===== src/rtl/fw_ldr_pkg.sv =====
// fw_ldr shared types: command op codes, loader FSM states and
// the default firmware-completion signature.
package fw_ldr_pkg;

  typedef enum logic [1:0] {
    OP_WR  = 2'b00,
    OP_VF  = 2'b01,
    OP_RUN = 2'b10,
    OP_RSV = 2'b11
  } op_e;

  typedef enum logic [2:0] {
    S_IDLE,
    S_ADRH,
    S_ADRL,
    S_DATA,
    S_VRD,
    S_VCMP
  } state_e;

  localparam logic [7:0] DONE_SIG_DEF = 8'hEF;

endpackage


===== src/rtl/fw_ldr_wdog.sv =====
// Run supervisor: after release watches port 0 for the completion
// signature and flags done or timeout (both sticky until cleared).
module fw_ldr_wdog
  import fw_ldr_pkg::*;
#(
  parameter int         TO_W     = 16,
  parameter logic [7:0] DONE_SIG = DONE_SIG_DEF
) (
  input  logic       clk,
  input  logic       rst,
  input  logic       clr_i,
  input  logic       arm_i,
  input  logic       hold_i,
  input  logic [7:0] port0_i,
  output logic       done_o,
  output logic       timeout_o
);

  logic            arm_q, arm_d;
  logic            done_q, done_d;
  logic            to_q, to_d;
  logic [TO_W-1:0] cnt_q, cnt_d;
  logic [TO_W-1:0] cnt_inc;

  always_ff @(posedge clk or posedge rst) begin
    if (rst) begin
      arm_q  <= 1'b0;
      done_q <= 1'b0;
      to_q   <= 1'b0;
      cnt_q  <= '0;
    end else begin
      arm_q  <= arm_d;
      done_q <= done_d;
      to_q   <= to_d;
      cnt_q  <= cnt_d;
    end
  end

  // Signature check has priority, so done wins over a same-cycle timeout.
  always_comb begin
    arm_d   = arm_q;
    done_d  = done_q;
    to_d    = to_q;
    cnt_d   = cnt_q;
    cnt_inc = cnt_q + 1'b1;
    if (clr_i) begin
      arm_d  = 1'b0;
      done_d = 1'b0;
      to_d   = 1'b0;
      cnt_d  = '0;
    end else if (arm_i) begin
      arm_d = 1'b1;
    end else if (arm_q && !hold_i) begin
      if (port0_i == DONE_SIG) begin
        done_d = 1'b1;
        arm_d  = 1'b0;
      end else begin
        cnt_d = cnt_inc;
        if (&cnt_inc) begin
          to_d  = 1'b1;
          arm_d = 1'b0;
        end
      end
    end
  end

  assign done_o    = done_q;
  assign timeout_o = to_q;

endmodule


===== src/rtl/fw_ldr.sv =====
// Byte-stream firmware loader: framed write/verify into program memory
// banks, CPU fetch hold until RUN, then completion supervision.
module fw_ldr
  import fw_ldr_pkg::*;
#(
  parameter int         AW       = 14,
  parameter int         DW       = 8,
  parameter int         NBANK    = 2,
  parameter int         TO_W     = 16,
  parameter logic [7:0] DONE_SIG = DONE_SIG_DEF,
  localparam int        BW       = (NBANK > 1) ? $clog2(NBANK) : 1
) (
  input  logic          clk,
  input  logic          rst,
  input  logic          s_vld,
  input  logic [7:0]    s_dat,
  input  logic          s_lst,
  output logic          s_rdy,
  output logic          mem_we,
  output logic          mem_re,
  output logic [BW-1:0] mem_bank,
  output logic [AW-1:0] mem_adr,
  output logic [DW-1:0] mem_wdat,
  input  logic [DW-1:0] mem_rdat,
  output logic          cpu_hold,
  input  logic [7:0]    port0,
  output logic          busy,
  output logic [7:0]    err_cnt,
  output logic          done,
  output logic          timeout
);

  localparam int NB = DW / 8;
  localparam int CW = (NB > 1) ? $clog2(NB) : 1;

  state_e        state_q, state_d;
  logic          vf_q, vf_d;
  logic [BW-1:0] bank_q, bank_d;
  logic [7:0]    adrh_q, adrh_d;
  logic [AW-1:0] adr_q, adr_d;
  logic [DW-1:0] asm_q, asm_d;
  logic [CW-1:0] bcnt_q, bcnt_d;
  logic [DW-1:0] wdat_q, wdat_d;
  logic          we_q, we_d;
  logic          lst_q, lst_d;
  logic [7:0]    err_q, err_d;
  logic          hold_q, hold_d;
  logic          rdy_en_q;

  logic          acc;
  logic          re;
  logic          wd_clr;
  logic          wd_arm;
  op_e           op;
  logic [BW-1:0] bsel;
  logic [BW-1:0] bank_c;
  logic [DW-1:0] word;

  always_ff @(posedge clk or posedge rst) begin
    if (rst) begin
      state_q  <= S_IDLE;
      vf_q     <= 1'b0;
      bank_q   <= '0;
      adrh_q   <= '0;
      adr_q    <= '0;
      asm_q    <= '0;
      bcnt_q   <= '0;
      wdat_q   <= '0;
      we_q     <= 1'b0;
      lst_q    <= 1'b0;
      err_q    <= '0;
      hold_q   <= 1'b1;
      rdy_en_q <= 1'b0;
    end else begin
      state_q  <= state_d;
      vf_q     <= vf_d;
      bank_q   <= bank_d;
      adrh_q   <= adrh_d;
      adr_q    <= adr_d;
      asm_q    <= asm_d;
      bcnt_q   <= bcnt_d;
      wdat_q   <= wdat_d;
      we_q     <= we_d;
      lst_q    <= lst_d;
      err_q    <= err_d;
      hold_q   <= hold_d;
      rdy_en_q <= 1'b1;
    end
  end

  assign s_rdy = rdy_en_q & (state_q inside {S_IDLE, S_ADRH, S_ADRL, S_DATA});
  assign acc   = s_vld & s_rdy;
  assign op    = op_e'(s_dat[7:6]);
  assign bsel  = s_dat[BW-1:0];
  assign bank_c = ({1'b0, bsel} >= (BW+1)'(NBANK)) ? BW'(NBANK - 1) : bsel;
  // New byte enters at the top so the first byte ends up in the LSBs.
  assign word  = DW'({s_dat, asm_q} >> 8);

  always_comb begin
    state_d = state_q;
    vf_d    = vf_q;
    bank_d  = bank_q;
    adrh_d  = adrh_q;
    adr_d   = adr_q;
    asm_d   = asm_q;
    bcnt_d  = bcnt_q;
    wdat_d  = wdat_q;
    we_d    = 1'b0;
    lst_d   = lst_q;
    err_d   = err_q;
    hold_d  = hold_q;
    re      = 1'b0;
    wd_clr  = 1'b0;
    wd_arm  = 1'b0;
    // Address advances in the strobe cycle so it is stable while mem_we is high.
    if (we_q) adr_d = adr_q + 1'b1;
    unique case (state_q)
      S_IDLE: if (acc) begin
        unique case (op)
          OP_WR, OP_VF: begin
            vf_d   = (op == OP_VF);
            bank_d = bank_c;
            hold_d = 1'b1;
            wd_clr = 1'b1;
            if (op == OP_VF) err_d = '0;
            if (!s_lst) state_d = S_ADRH;
          end
          OP_RUN: begin
            hold_d = 1'b0;
            wd_arm = 1'b1;
          end
          default: ;
        endcase
      end
      S_ADRH: if (acc) begin
        adrh_d  = s_dat;
        state_d = s_lst ? S_IDLE : S_ADRL;
      end
      S_ADRL: if (acc) begin
        if (s_lst) begin
          state_d = S_IDLE;
        end else begin
          adr_d   = AW'({adrh_q, s_dat});
          bcnt_d  = '0;
          state_d = S_DATA;
        end
      end
      S_DATA: if (acc) begin
        asm_d = word;
        if (bcnt_q == CW'(NB - 1)) begin
          bcnt_d = '0;
          wdat_d = word;
          lst_d  = s_lst;
          if (vf_q) begin
            state_d = S_VRD;
          end else begin
            we_d = 1'b1;
            if (s_lst) state_d = S_IDLE;
          end
        end else if (s_lst) begin
          bcnt_d  = '0;
          state_d = S_IDLE;
        end else begin
          bcnt_d = bcnt_q + 1'b1;
        end
      end
      S_VRD: begin
        re      = 1'b1;
        state_d = S_VCMP;
      end
      S_VCMP: begin
        if (mem_rdat != wdat_q && err_q != 8'hFF) err_d = err_q + 1'b1;
        adr_d   = adr_q + 1'b1;
        state_d = lst_q ? S_IDLE : S_DATA;
      end
      default: state_d = S_IDLE;
    endcase
  end

  fw_ldr_wdog #(
    .TO_W    (TO_W),
    .DONE_SIG(DONE_SIG)
  ) u_wdog (
    .clk      (clk),
    .rst      (rst),
    .clr_i    (wd_clr),
    .arm_i    (wd_arm),
    .hold_i   (hold_q),
    .port0_i  (port0),
    .done_o   (done),
    .timeout_o(timeout)
  );

  assign mem_we   = we_q;
  assign mem_re   = re;
  assign mem_bank = bank_q;
  assign mem_adr  = adr_q;
  assign mem_wdat = wdat_q;
  assign cpu_hold = hold_q;
  assign busy     = (state_q != S_IDLE);
  assign err_cnt  = err_q;

endmodule

===== config.mk =====
export PLATFORM = ihp-sg13g2
export DESIGN_NAME = fw_ldr
export DESIGN_NICKNAME = d
export VERILOG_FILES = /design/src/rtl/fw_ldr_pkg.sv /design/src/rtl/fw_ldr_wdog.sv /design/src/rtl/fw_ldr.sv
export SDC_FILE = /design/constraint.sdc
export NUM_CORES = 1
export LEC_CHECK = 0
export BUFFER_PORTS_ARGS = -buffer_cell sg13g2_buf_2
export CAP_MARGIN = 10
export CORE_MARGIN = 24
export CORE_UTILIZATION = 40
export DETAILED_ROUTE_END_ITERATION = 16
export HOLD_SLACK_MARGIN = 0.06
export MAX_ROUTING_LAYER = Metal4
export PLACE_DENSITY = 0.6
export SLEW_MARGIN = 30
export SYNTH_ARGS = -nofsm -noshare
export SYNTH_HDL_FRONTEND = slang
export SYNTH_SLANG_ARGS = --single-unit
export TNS_END_PERCENT = 1

===== constraint.sdc =====
create_clock -name clk -period 2.3 [get_ports clk]
set_input_delay 0.46 -clock clk [delete_from_list [all_inputs] [get_ports clk]]
set_output_delay 0.46 -clock clk [all_outputs]
set_load 0.03 [all_outputs]

* Word level (Yosys, flattened, before mapping)
Cells that the tools add are included.
Storage, ports and cells: flip-flop bits (word level) 65, input bits 28, output and inout port bits 38, logic and storage cells 130
Cells by class: add/sub/neg operators 4, equal/unequal tests 21, mux-type cells 58, bitwise operators 3, reductions and logical operators 28
Operators by type and width (count):
- $mux W16 | 4
- $mux W14 | 3
- $mux W8 | 4
- $mux W1 | 30
- $pmux W14 S2 | 1
- $mux W3 | 9
- $pmux W3 S6 | 1
- $add A16 B1 Y16 const B | 1
- $pmux W8 S2 | 1
- $reduce_and A16 Y1 | 1
- $reduce_and A3 Y1 | 5
- $add A14 B1 Y14 const B | 1
- $ne A2 B2 Y1 const B | 7
- $reduce_bool A2 Y1 | 6
- $add A8 B1 Y8 const B | 1
- $eq A8 B8 Y1 const B | 1
- $ne A2 B1 Y1 const B | 4
- $ne A8 B8 Y1 | 1
- $ne A8 B8 Y1 const B | 1
- $reduce_and A4 Y1 | 2
- $reduce_bool A4 Y1 | 2
- $eq A3 B2 Y1 const B | 2
- $eq A3 B3 Y1 const B | 2
- $mux W2 | 3
- other kinds (16) | 21

* Logic depth before layout (Yosys ltp)
Gate-level depths: netlist (run 1).
depth in word-level cells 8, gate-level depth with buffers 8, gate-level depth less buffers 5

* Modules after synthesis
Synthesis (run 1) repeated with hierarchy kept, for this count alone.
Second synthesis, totals: cells, all modules 344, area, all modules 6083.4 µm²
By module, submodules not included:
- fw_ldr | times used 1, cells each 230, area each 4183.7 µm², sequential area each 2204.5 µm²
- fw_ldr_wdog | times used 1, cells each 114, area each 1899.6 µm², sequential area each 930.8 µm²

* Least setup slack after synthesis (run 1)
OpenSTA, ideal clock, no wires.
path kind input to register, start input port0[7], end register u_wdog.cnt_q[6], library setup time 122 ps, arrival time 1221 ps, slack 957 ps, cell stages on the path 7, path buffers 2, cells stage by stage and4_1 > and4_1 > buf_2 > or4_1 > buf_8 > or3_1 > a21oi_2
On the way: word-level cells in the longest chain between the ends 3
Ends and longest elaborated chain:
- from (decl) | line fw_ldr.sv:26 | input logic [7:0] port0,
- $eq A8 B8 Y1 | line fw_ldr_wdog.sv:54 | if (port0_i == DONE_SIG) begin
- $ne A2 B1 Y1 (no source line)
- $reduce_and A3 Y1 (no source line)
- to (signal assigned) | line fw_ldr_wdog.sv:35 | cnt_q <= cnt_d;
- to (decl) | line fw_ldr_wdog.sv:22 | logic [TO_W-1:0] cnt_q, cnt_d;
No other way between the ends. A chain may end at the register's enable or synchronous reset.

* Worst setup path after layout (run 1)
start register state_q[1], end output mem_re
On the way: word-level cells in the longest chain between the ends 2
Ends and longest elaborated chain:
- from (decl) | line fw_ldr.sv:36 | state_e state_q, state_d;
- from (signal assigned) | line fw_ldr.sv:75 | state_q <= state_d;
- $eq A3 B3 Y1 | line fw_ldr.sv:117 | unique case (state_q)
- $mux W1 | line fw_ldr.sv:117
- to (decl) | line fw_ldr.sv:20 | output logic mem_re,
No other way between the ends.

==> out/qor.txt, run 1 <==
register area share after synthesis = 0.489
Max-cap violations = 0
largest family of logic cells by synthesized area = simple AND/OR/NAND/NOR gates
Worst path slowest cell = dfrbpq_1
Starting Density = 0.420
NumNets Final = 501
setup violators final = 0
post-DP HPWL = 10100 um
slew margin rel. = 0.868
Die Area = 30500 sq um
Compound-Gate Fraction of Synth Area = 0.104
leakage = 0.531 uW
post-synth cell types = 35
Reg clk slew, reported paths = 0.03 ns
Warnings, synthesis = 1
skew final = 0.00595 ns
Hold-fix buffers, CTS = 0
Least-Margin Pin Slew = 0.331 ns
Post-Synthesis Cells = 380
CP Class = flip-flop to output pin
Final GP Congestion = 0.700
Required @ worst endpoint = 1.84 ns
Crit. Startpoint = state_q[1]$_DFFE_PP0P_
total CTS buffers = 17
row cnt = 32
Die Ht = 175 um
FF-to-FF Start = state_q[2]$_DFFE_PP0P_
Slew Limit Fails = 0
Yosys top cell area share = 0.489
DRT Metal2 WL = 6520 um
Die Wd = 175 um
CP Max Fanout = 8
DR WL/cell = 27.6 um
crit-path cells = buf_1, inv_1, nand2_1, nor2_1, buf_2
Syn Area/Cell = 16.9 sq um
fmax = 0.640 GHz
Reg power frac = 0.555
fin crit period = 1.56 ns
Root Driver = buf_4
R2R Setup Slk = 0.88 ns
CTS Sinks = 64
first-pass GRT wire length = 20500 um
Int Pwr = 3040 uW
Fillers = 892
IO Port Bufs = 65
DRC = 0
sw frac = 0.289
Power Dens Cells = 576 nW/um^2
via/cell ratio = 6.41
Hold/Removal Path Class = flip-flop to flip-flop
clock power share = 0.194
Mapped Area = 6410 sq um
RSZ-0062 raised after global routing = false
Max Root-Sink Buffers = 2
I/O Pins = 66
crit start category = flip-flop
initial antenna violation count = 0
Skew-Pair Late Insertion Delay = 0.33 ns
crit-path leading delay family = buffers and inverters
outcome = complete, but fails checks
Antenna diodes = 0
critical path arrival = 1.10 ns
placed insts = 454
DRT Pass-1 Iters = 7
layout cell share with drive strength beyond 1 = 0.206
setup TNS = 0 ns
Metal4 wire len = 138 um
vias in the first global route = 3125
Synthesized Nets = 408
antenna viol nets, final = 0
hold wc startpoint = u_wdog.timeout_o$_DFFE_PP0P_
total core area = 15300 sq um
register bit total from synthesis = 64
CP Capture Type = output pin
mux contribution to synthesized area = 0.0566
Metal3 routed WL = 6340 um
Tapcell Cnt = 0
post-synthesis simple-gate area fraction = 0.260
final std cells w/o fill = 471
failing checks = fanout limit
post-synth top area cell = dfrbpq_1
number of max-fanout violations in the final report = 1
VDD IR max = 10.7 mV
combinational power share = 0.250
top post-synthesis cells by area = dfrbpq_1, mux2_1, o21ai_1
largest net degree at the start of global routing = 17
Worst Path Buf+Inv = 3
CTS resizes = 0
Final period util = 0.680
DR iter-0 viols = 134
gr usage total = 0.0810
remaining global-route overflow = 0
Vias = 3018
CTS tree = built
# Post-CTS Setup Buffers = 0
Core Util, Final = 0.485
xor and xnor area share after synthesis = 0.0453
H-tree depth = 4
final number of hold-violating endpoints = 0
CP max stage delay = 0.21 ns
Sw Pwr = 1230 uW
final WL = 13000 um
synthesis-to-finish area growth = 15.6%
[state kept, by name, indices dropped and copies added, names as in the netlist, 3 cells and up]
register	cells
adrh_q	6
mem_adr	14
u_wdog.cnt_q	16
err_cnt	8
mem_wdat	8
state_q	3
[through the flow]
stage	total power [uW]	setup slack (ns)	hold slack [ns]	cell area (sq um)
6_report	4270	0.737	0.290	7410
5_1_grt	4480	0.612	0.300	7410
4_1_cts	4300	0.718	0.290	7410
3_5_place_dp	3460	0.616	0.275	7020
3_3_place_gp	3450	0.686	0.274	7020
2_1_floorplan	3050	0.511	0.262	6410
[routing by layer]
| metal | GRT usage | vias to the layer above | share of wire |
|---|---|---|---|
| Metal1 | - | 1575 | - |
| Metal2 | 0.134 | 1395 | 0.50 |
| Metal5 | - | - | 0 |
| Metal3 | 0.103 | 48 | 0.49 |
| Metal4 | 0.000145 | 0 | 0.011 |
[cells in the final DEF, fill, tap and decap left out, types with 6 or more instances in the layout]
cell / count
xnor2_1: 8
xor2_1: 12
nand3b_1: 6
nor4_1: 6
buf_2: 66
mux2_1: 20
o21ai_1: 30
buf_8: 16
and2_1: 6
and4_1: 8
nor3_1: 14
inv_1: 21
nor2_1: 35
nand3_1: 19
a21oi_1: 23
buf_1: 24
nand2_1: 30
dfrbpq_1: 64
nand4_1: 13
[tightest hold or removal path, delay by kind of cell (launching register included)]
| kind | cells | cell delay [ns] |
|---|---|---|
| DFF | 1 | 0.18 |
| AOI/OAI and AO/OA | 1 | 0.04 |
| and+or+nand+nor | 1 | 0.03 |
[Yosys cell counts (all sizes together)]
master  count
dfrbpq     64
nor2       36
nand2      31
o21ai      30
a21oi      27
inv        21
mux2       20
nand3      19
nor3       17
buf        16
nand4      13
xor2       12
nor4       11
and4        8
xnor2       8
and2        6
nand3b      6
and3        5
nor2b       5
or3         5
a22oi       4
nand2b      4
a21o        3
a221oi      3
or2         3
or4         2
tiehi       1
[final timing paths]
path	cells past startpoint	end
setup / recovery	5	mem_re
hold / removal	2	u_wdog.timeout_o$_DFFE_PP0P_
setup reg to reg	6	u_wdog.cnt_q[6]$_DFFE_PP0P_
hold reg to reg	2	u_wdog.timeout_o$_DFFE_PP0P_
max in group asynchronous	4	lst_q$_DFFE_PP0P_
min in group asynchronous	3	err_cnt[6]$_DFFE_PP0P_
[power by group through the flow]
stage	registers [uW]	logic, uW	clock network [uW]
2_1_floorplan	2510	533	0
3_3_place_gp	2380	1070	0
3_5_place_dp	2380	1080	0
4_1_cts	2370	1080	846
5_1_grt	2420	1170	889
6_report	2370	1070	829
[final cells by class]
| type | instances | area [sq um] | area share |
|---|---|---|---|
| clock buffer | 17 | 392 | 0.0529 |
| inverter | 21 | 114 | 0.0154 |
| timing repair buffer | 90 | 773 | 0.104 |
| multi-input combinational | 278 | 2990 | 0.403 |
| sequential | 64 | 3140 | 0.423 |
| tie | 1 | 7.26 | 0.000980 |
[logic make-up (layout without fill, tap and decap cells)]
kind of cell / count (synthesis) / after routing
xor gates and xnor gates: 20 / 20
buffers and inverters: 37 / 128
DFF: 64 / 64
muxes: 20 / 20
and+or+nand+nor: 171 / 171
other: 1 / 1
AOI/OAI and AO/OA: 67 / 67
(Power assumes the default switching activity.)
==> run 2, diff against run 1 <==
Settings changed: ABC_AREA from default to 1.
Clock period 2.3 ns to 1.5 ns, I/O delays scaled along.
==> run 2 against run 1 <==
Net effect:
- the run still ends with fanout limit unresolved
- non-clock buffer count up 44
- final cell count up 21%
- routed wire length up 1.1%
- critical endpoint is now u_wdog.timeout_o$_DFFE_PP0P_
- die area down 2.1%
==> out/qor.txt, run 2 <==
outcome = complete, but fails checks
failing checks = fanout limit
via/cell ratio = 5.63
Die Ht = 173 um
gr usage total = 0.0864
DR WL/cell = 23.1 um
initial antenna violation count = 0
leakage = 0.489 uW
Max-cap violations = 0
DR iter-0 viols = 134
slew margin rel. = 0.908
setup violators final = 0
final hold slack = 0.159 ns
Syn Area/Cell = 14.5 sq um
most common library cell in the layout ignoring fill and taps = buf_2
DRT Pass-1 Iters = 4
skew final = 0.00409 ns
final WL = 13100 um
CP Max Fanout = 3
critical path arrival = 1.69 ns
Root Driver = buf_4
total core area = 15000 sq um
post-synth top area cell = dfrbpq_1
CTS Sinks = 64
Mapped Area = 6230 sq um
Final period util = 0.992
remaining global-route overflow = 0
synthesis-to-finish area growth = 25.0%
Synthesized Nets = 456
CP Class = flip-flop to flip-flop
antenna viol nets, final = 0
CP Capture Type = flip-flop
total CTS buffers = 17
Slew Limit Fails = 0
row cnt = 32
Post-synth top cells = nand2_1, dfrbpq_1, inv_1
R2R Setup Slk = 0.01 ns
crit start category = flip-flop
Power Dens Cells = 842 nW/um^2
post-synth cell types = 27
Post-Synthesis Cells = 428
RSZ-0062 raised after global routing = true
Hold-fix buffers, CTS = 0
Die Wd = 173 um
final std cells w/o fill = 568
Reg clk slew, reported paths = 0.03 ns
Least-Margin Pin Slew = 0.231 ns
Yosys top cell area share = 0.504
ys flop type = dfrbpq_1
Die Area = 29800 sq um
H-tree depth = 4
DRC = 0
number of max-fanout violations in the final report = 1
largest net degree at the start of global routing = 17
I/O Pins = 66
VDD IR max = 18.2 mV
vias in the first global route = 3392
Starting Density = 0.414
count leader, synth = nand2_1
Tapcell Cnt = 0
layout cell share with drive strength beyond 1 = 0.241
Antenna diodes = 0
top post-synthesis cells by area = dfrbpq_1, nand2_1, a21oi_1
Required @ worst endpoint = 1.71 ns
max reg flops = 16
Vias = 3198
register area share after synthesis = 0.504
Hold/Removal Path Class = primary input to flip-flop
CTS tree = built
post-DP HPWL = 10400 um
commonest non-fill, non-tap cells in the layout = buf_2, dfrbpq_1, nand2_1
Warnings, synthesis = 1
IO Port Bufs = 65
Max Root-Sink Buffers = 2
Final GP Congestion = 0.636
NumNets Final = 598
Skew-Pair Late Insertion Delay = 0.33 ns
fmax = 0.672 GHz
register bit total from synthesis = 64
fin crit period = 1.49 ns
final number of hold-violating endpoints = 0
first-pass GRT wire length = 20800 um
FF-to-FF Start = u_wdog.cnt_q[2]$_DFFE_PP0P_
Crit. Startpoint = u_wdog.cnt_q[2]$_DFFE_PP0P_
hold wc startpoint = s_lst
placed insts = 546
Reg with most FFs = u_wdog.cnt_q
==> run 2: cell types whose count changed after synthesis, sizes merged, moves of 8 or more <==
cell	before	now
nand2	31	74
inv	21	53
mux2	20	1
nor2	36	53
a21oi	27	39
nand4	13	4
xnor2	8	17
nor4	11	3
xor2	12	4
==> run 2: cell families after synthesis <==
group | count (synthesis) | synth area share
XOR/XNOR | 21 | 0.0490
AND/OR/NAND/NOR | 192 | 0.254
multiplexers | 1 | 0.00291
AO/OA/AOI/OAI | 85 | 0.129
buffers and inverters | 64 | 0.0598
other | 1 | 0.00117
flip-flops | 64 | 0.504
==> run 2: layer usage <==
metal,wire length [um],vias up,GRT usage
Metal5,0,-,-
Metal4,318,0,0
Metal3,6010,65,0.106
Metal2,6810,1410,0.148
Metal1,-,1723,-
==> run 2: what timing repair did <==
action / in CTS / in global routing
setup endpoints to repair: 8 / 34
setup buffers: 1 / 4
resized for setup: 5 / 24
pin swaps: 0 / 9
==> run 2: power breakdown <==
group          switching, uW  total (uW)  internal, uW
combinational           1120        1870           743
clock                    481        1280           802
sequential               288        3400          3110
total                   1890        6550          4660
==> run 2: worst max-delay path, cell delays in order, from the launching register on <==
cell and delay (ns):
dfrbpq_2 0.19, nand2_2 0.06, nor2_2 0.07, nand4_1 0.15, nor3_2 0.16, nand4_1 0.12, buf_2 0.12, nor2_2 0.08
xnor2_1 0.12, nor2_2 0.09, nand2_2 0.06, buf_1 0.07, o21ai_1 0.07
==> run 2: stage by stage <==
| step | total power [uW] | setup slack, ns | TNS, ns | utilization | instance area [sq um] |
|---|---|---|---|---|---|
| after floorplan | 4550 | -0.125 | -0.549 | - | 6230 |
| after global placement | 5230 | 0.0441 | 0 | 0.482 | 7250 |
| after detailed placement | 5250 | -0.0611 | -0.239 | 0.482 | 7250 |
| after CTS | 6550 | 0.0147 | 0 | 0.510 | 7670 |
| after global routing | 6930 | -0.124 | -0.850 | 0.517 | 7780 |
| final | 6550 | 0.0126 | 0 | 0.517 | 7780 |
==> run 2: layout make-up <==
cell class / count / area (sq um)
fillers: 905 / 7260
flip-flops and latches: 64 / 3140
multi-input cells: 299 / 2790
repair buffers: 134 / 1150
clock buffers: 17 / 392
inverters: 53 / 296
tie cells: 1 / 7.26
==> run 2: worst paths after layout <==
check / end / depth (start not counted)
min in group asynchronous: u_wdog.timeout_o$_DFFE_PP0P_ / 2
setup / recovery: u_wdog.timeout_o$_DFFE_PP0P_ / 12
setup reg to reg: u_wdog.timeout_o$_DFFE_PP0P_ / 12
hold / removal: lst_q$_DFFE_PP0P_ / 3
hold reg to reg: mem_we$_DFF_PP0_ / 1
max in group asynchronous: mem_adr[5]$_DFF_PP0_ / 4
==> run 3, diff against run 2 <==
Settings changed: CAP_MARGIN 10 to 20, CORE_ASPECT_RATIO from default to 0.6.
==> run 3 against run 2 <==
Net effect:
- the run ends with fanout limit, setup timing unresolved
- design area increased by 5.6%
- sequential cell count unchanged
- worst hold slack improved by 0.034 ns
- sequential power about the same
- critical path depth increased by 3
- maximum frequency decreased by 3.0%
- clock skew about the same
- sequential share of layout area decreased by 2.1 points
- routed wire length increased by 9.8%
- total power increased by 15%
- combinational power increased by 4%
- critical path type unchanged
==> out/qor.txt, run 3 (synthesis gave the netlist of run 2 again) <==
Worst R2R Path Depth = 15
placed cell area = 7310 sq um
combinational power share = 0.257
Reg with most FFs = u_wdog.cnt_q
Die Ht = 145 um
vias in the first global route = 3469
H-tree depth = 4
Least-Margin Pin Slew = 0.273 ns
Reg power frac = 0.451
I/O Pins = 66
Reg clk slew, reported paths = 0.03 ns
final WL = 14400 um
Final period util = 1.02
total CTS buffers = 17
Tapcell Cnt = 0
R2R Setup Slk = -0.03 ns
Final GP Congestion = 0.619
Die Wd = 209 um
register area = 3140 sq um
DRC = 0
Worst path slowest cell = dfrbpq_2
most frequent CP cell = nand2_2
post-layout instance area = 8220 sq um
RSZ-0062 raised after global routing = true
critical path arrival = 1.71 ns
CTS Sinks = 64
Total Power = 7560 uW
Max Root-Sink Buffers = 2
Antenna diodes = 0
sw frac = 0.275
via/cell ratio = 5.67
NumNets Final = 607
Starting Density = 0.427
post-DP HPWL = 11600 um
setup violators final = 1
first-pass GRT wire length = 22100 um
commonest non-fill, non-tap cells in the layout = buf_2, buf_1, dfrbpq_1
slew margin rel. = 0.891
Vias = 3270
area occupied by multi-input gates = 2820 sq um
worst hold path depth = 3
Sw Pwr = 2080 uW
outcome = complete, but fails checks
FF-to-FF Start = u_wdog.cnt_q[2]$_DFFE_PP0P_
crit-path cells = nand2_2, nor2_2, nand4_1, nor3_2, nand4_1, buf_2, nor2_2, nand3_1, nand2_1, nand2_2, nand2_2, nand2_2, nand2_2, nand2_2, nand2_2
DR WL/cell = 25.0 um
total core area = 14600 sq um
fmax = 0.652 GHz
remaining global-route overflow = 0
skew final = 0.00390 ns
Hold-fix buffers, CTS = 0
hold path endpoint = mem_wdat[1]$_DFFE_PP0P_
row cnt = 24
CP Capture Type = flip-flop
final number of hold-violating endpoints = 0
IO Port Bufs = 65
Die Area = 30200 sq um
failing checks = fanout limit, setup timing
VDD IR max = 11.1 mV
hold wc startpoint = s_dat[1]
Hold/Removal Path Class = primary input to flip-flop
DR iter-0 viols = 152
synthesis-to-finish area growth = 32.0%
Power Dens Cells = 920 nW/um^2
crit start category = flip-flop
initial antenna violation count = 0
max reg flops = 16
Slew Limit Fails = 0
layout cell share with drive strength beyond 1 = 0.243
largest net degree at the start of global routing = 17
Skew-Pair Late Insertion Delay = 0.30 ns
fin crit period = 1.53 ns
most common library cell in the layout ignoring fill and taps = buf_2
CP Class = flip-flop to flip-flop
CP Max Fanout = 4
Max-cap violations = 0
number of max-fanout violations in the final report = 1
CTS tree = built
antenna viol nets, final = 0
Required @ worst endpoint = 1.68 ns
gr usage total = 0.0892
CP max stage delay = 0.19 ns
Worst R2R End = u_wdog.arm_q$_DFFE_PP0P_
Int Pwr = 5480 uW
Fillers = 838
DRT Pass-1 Iters = 4
Root Driver = buf_8
fin worst setup slack = -0.0337 ns
leakage = 0.444 uW
clock power share = 0.291
run 3: cell types whose count changed in the layout (fill, tap and decap cells not counted), sizes merged:
cell / change
buf: +9
run 3: final cells by class:
cell class                 count  area share
timing repair buffer         143       0.146
sequential                    64       0.383
inverter                      53      0.0362
multi-input combinational    299       0.343
clock buffer                  17      0.0912
tie                            1    0.000883
run 3: worst max-delay path by stage:
stage / startpoint / depth (start not counted) / endpoint / slack [ns]
final: u_wdog.cnt_q[2]$_DFFE_PP0P_ / 15 / u_wdog.arm_q$_DFFE_PP0P_ / -0.03
after global routing: u_wdog.cnt_q[3]$_DFFE_PP0P_ / 15 / u_wdog.arm_q$_DFFE_PP0P_ / -0.18
after CTS: u_wdog.cnt_q[1]$_DFFE_PP0P_ / 15 / u_wdog.arm_q$_DFFE_PP0P_ / -0.0007
after detailed placement: mem_adr[1]$_DFF_PP0_ / 15 / mem_adr[12]$_DFF_PP0_ / -0.06
after global placement: u_wdog.cnt_q[1]$_DFFE_PP0P_ / 14 / u_wdog.arm_q$_DFFE_PP0P_ / -0.02
after floorplan: mem_adr[0]$_DFF_PP0_ / 15 / mem_adr[12]$_DFF_PP0_ / -0.13
run 3: repair_timing:
action,CTS,global route
setup endpoints to repair,9,33
setup buffers,0,4
gates resized for setup,3,34
pin swaps,0,6
run 3: worst max-delay path, delay by kind of cell (launching register included):
kind          cells  cell delay, ns
flops             1            0.19
simple gates     14            1.11
buf+inv           1            0.13
run 3: power by group through the flow:
stage | clock network (uW) | logic [uW] | registers, uW
after CTS | 2230 | 1900 | 3400
after floorplan | 0 | 870 | 3680
after detailed placement | 0 | 1880 | 3410
final | 2200 | 1950 | 3410
after global placement | 0 | 1870 | 3400
after global routing | 2310 | 2150 | 3470
run 3: metrics by stage:
step	std cells	setup slack, ns	TNS (ns)	hold slack, ns	util
final	577	-0.0337	-0.0337	0.193	0.563
after global routing	577	-0.179	-0.729	0.186	0.563
after CTS	573	-0.000716	-0.000716	0.178	0.553
after detailed placement	556	-0.0551	-0.182	0.270	0.501
after global placement	556	-0.0195	-0.0195	0.273	0.501
after floorplan	428	-0.125	-0.549	0.249	-
run 3: routing by layer:
layer	GRT usage	routed length [um]	up-vias	part of all wire
Metal5	-	0	-	0
Metal4	0.000714	144	0	0.010
Metal3	0.123	7620	43	0.53
Metal2	0.134	6660	1485	0.46
Metal1	-	-	1742	-
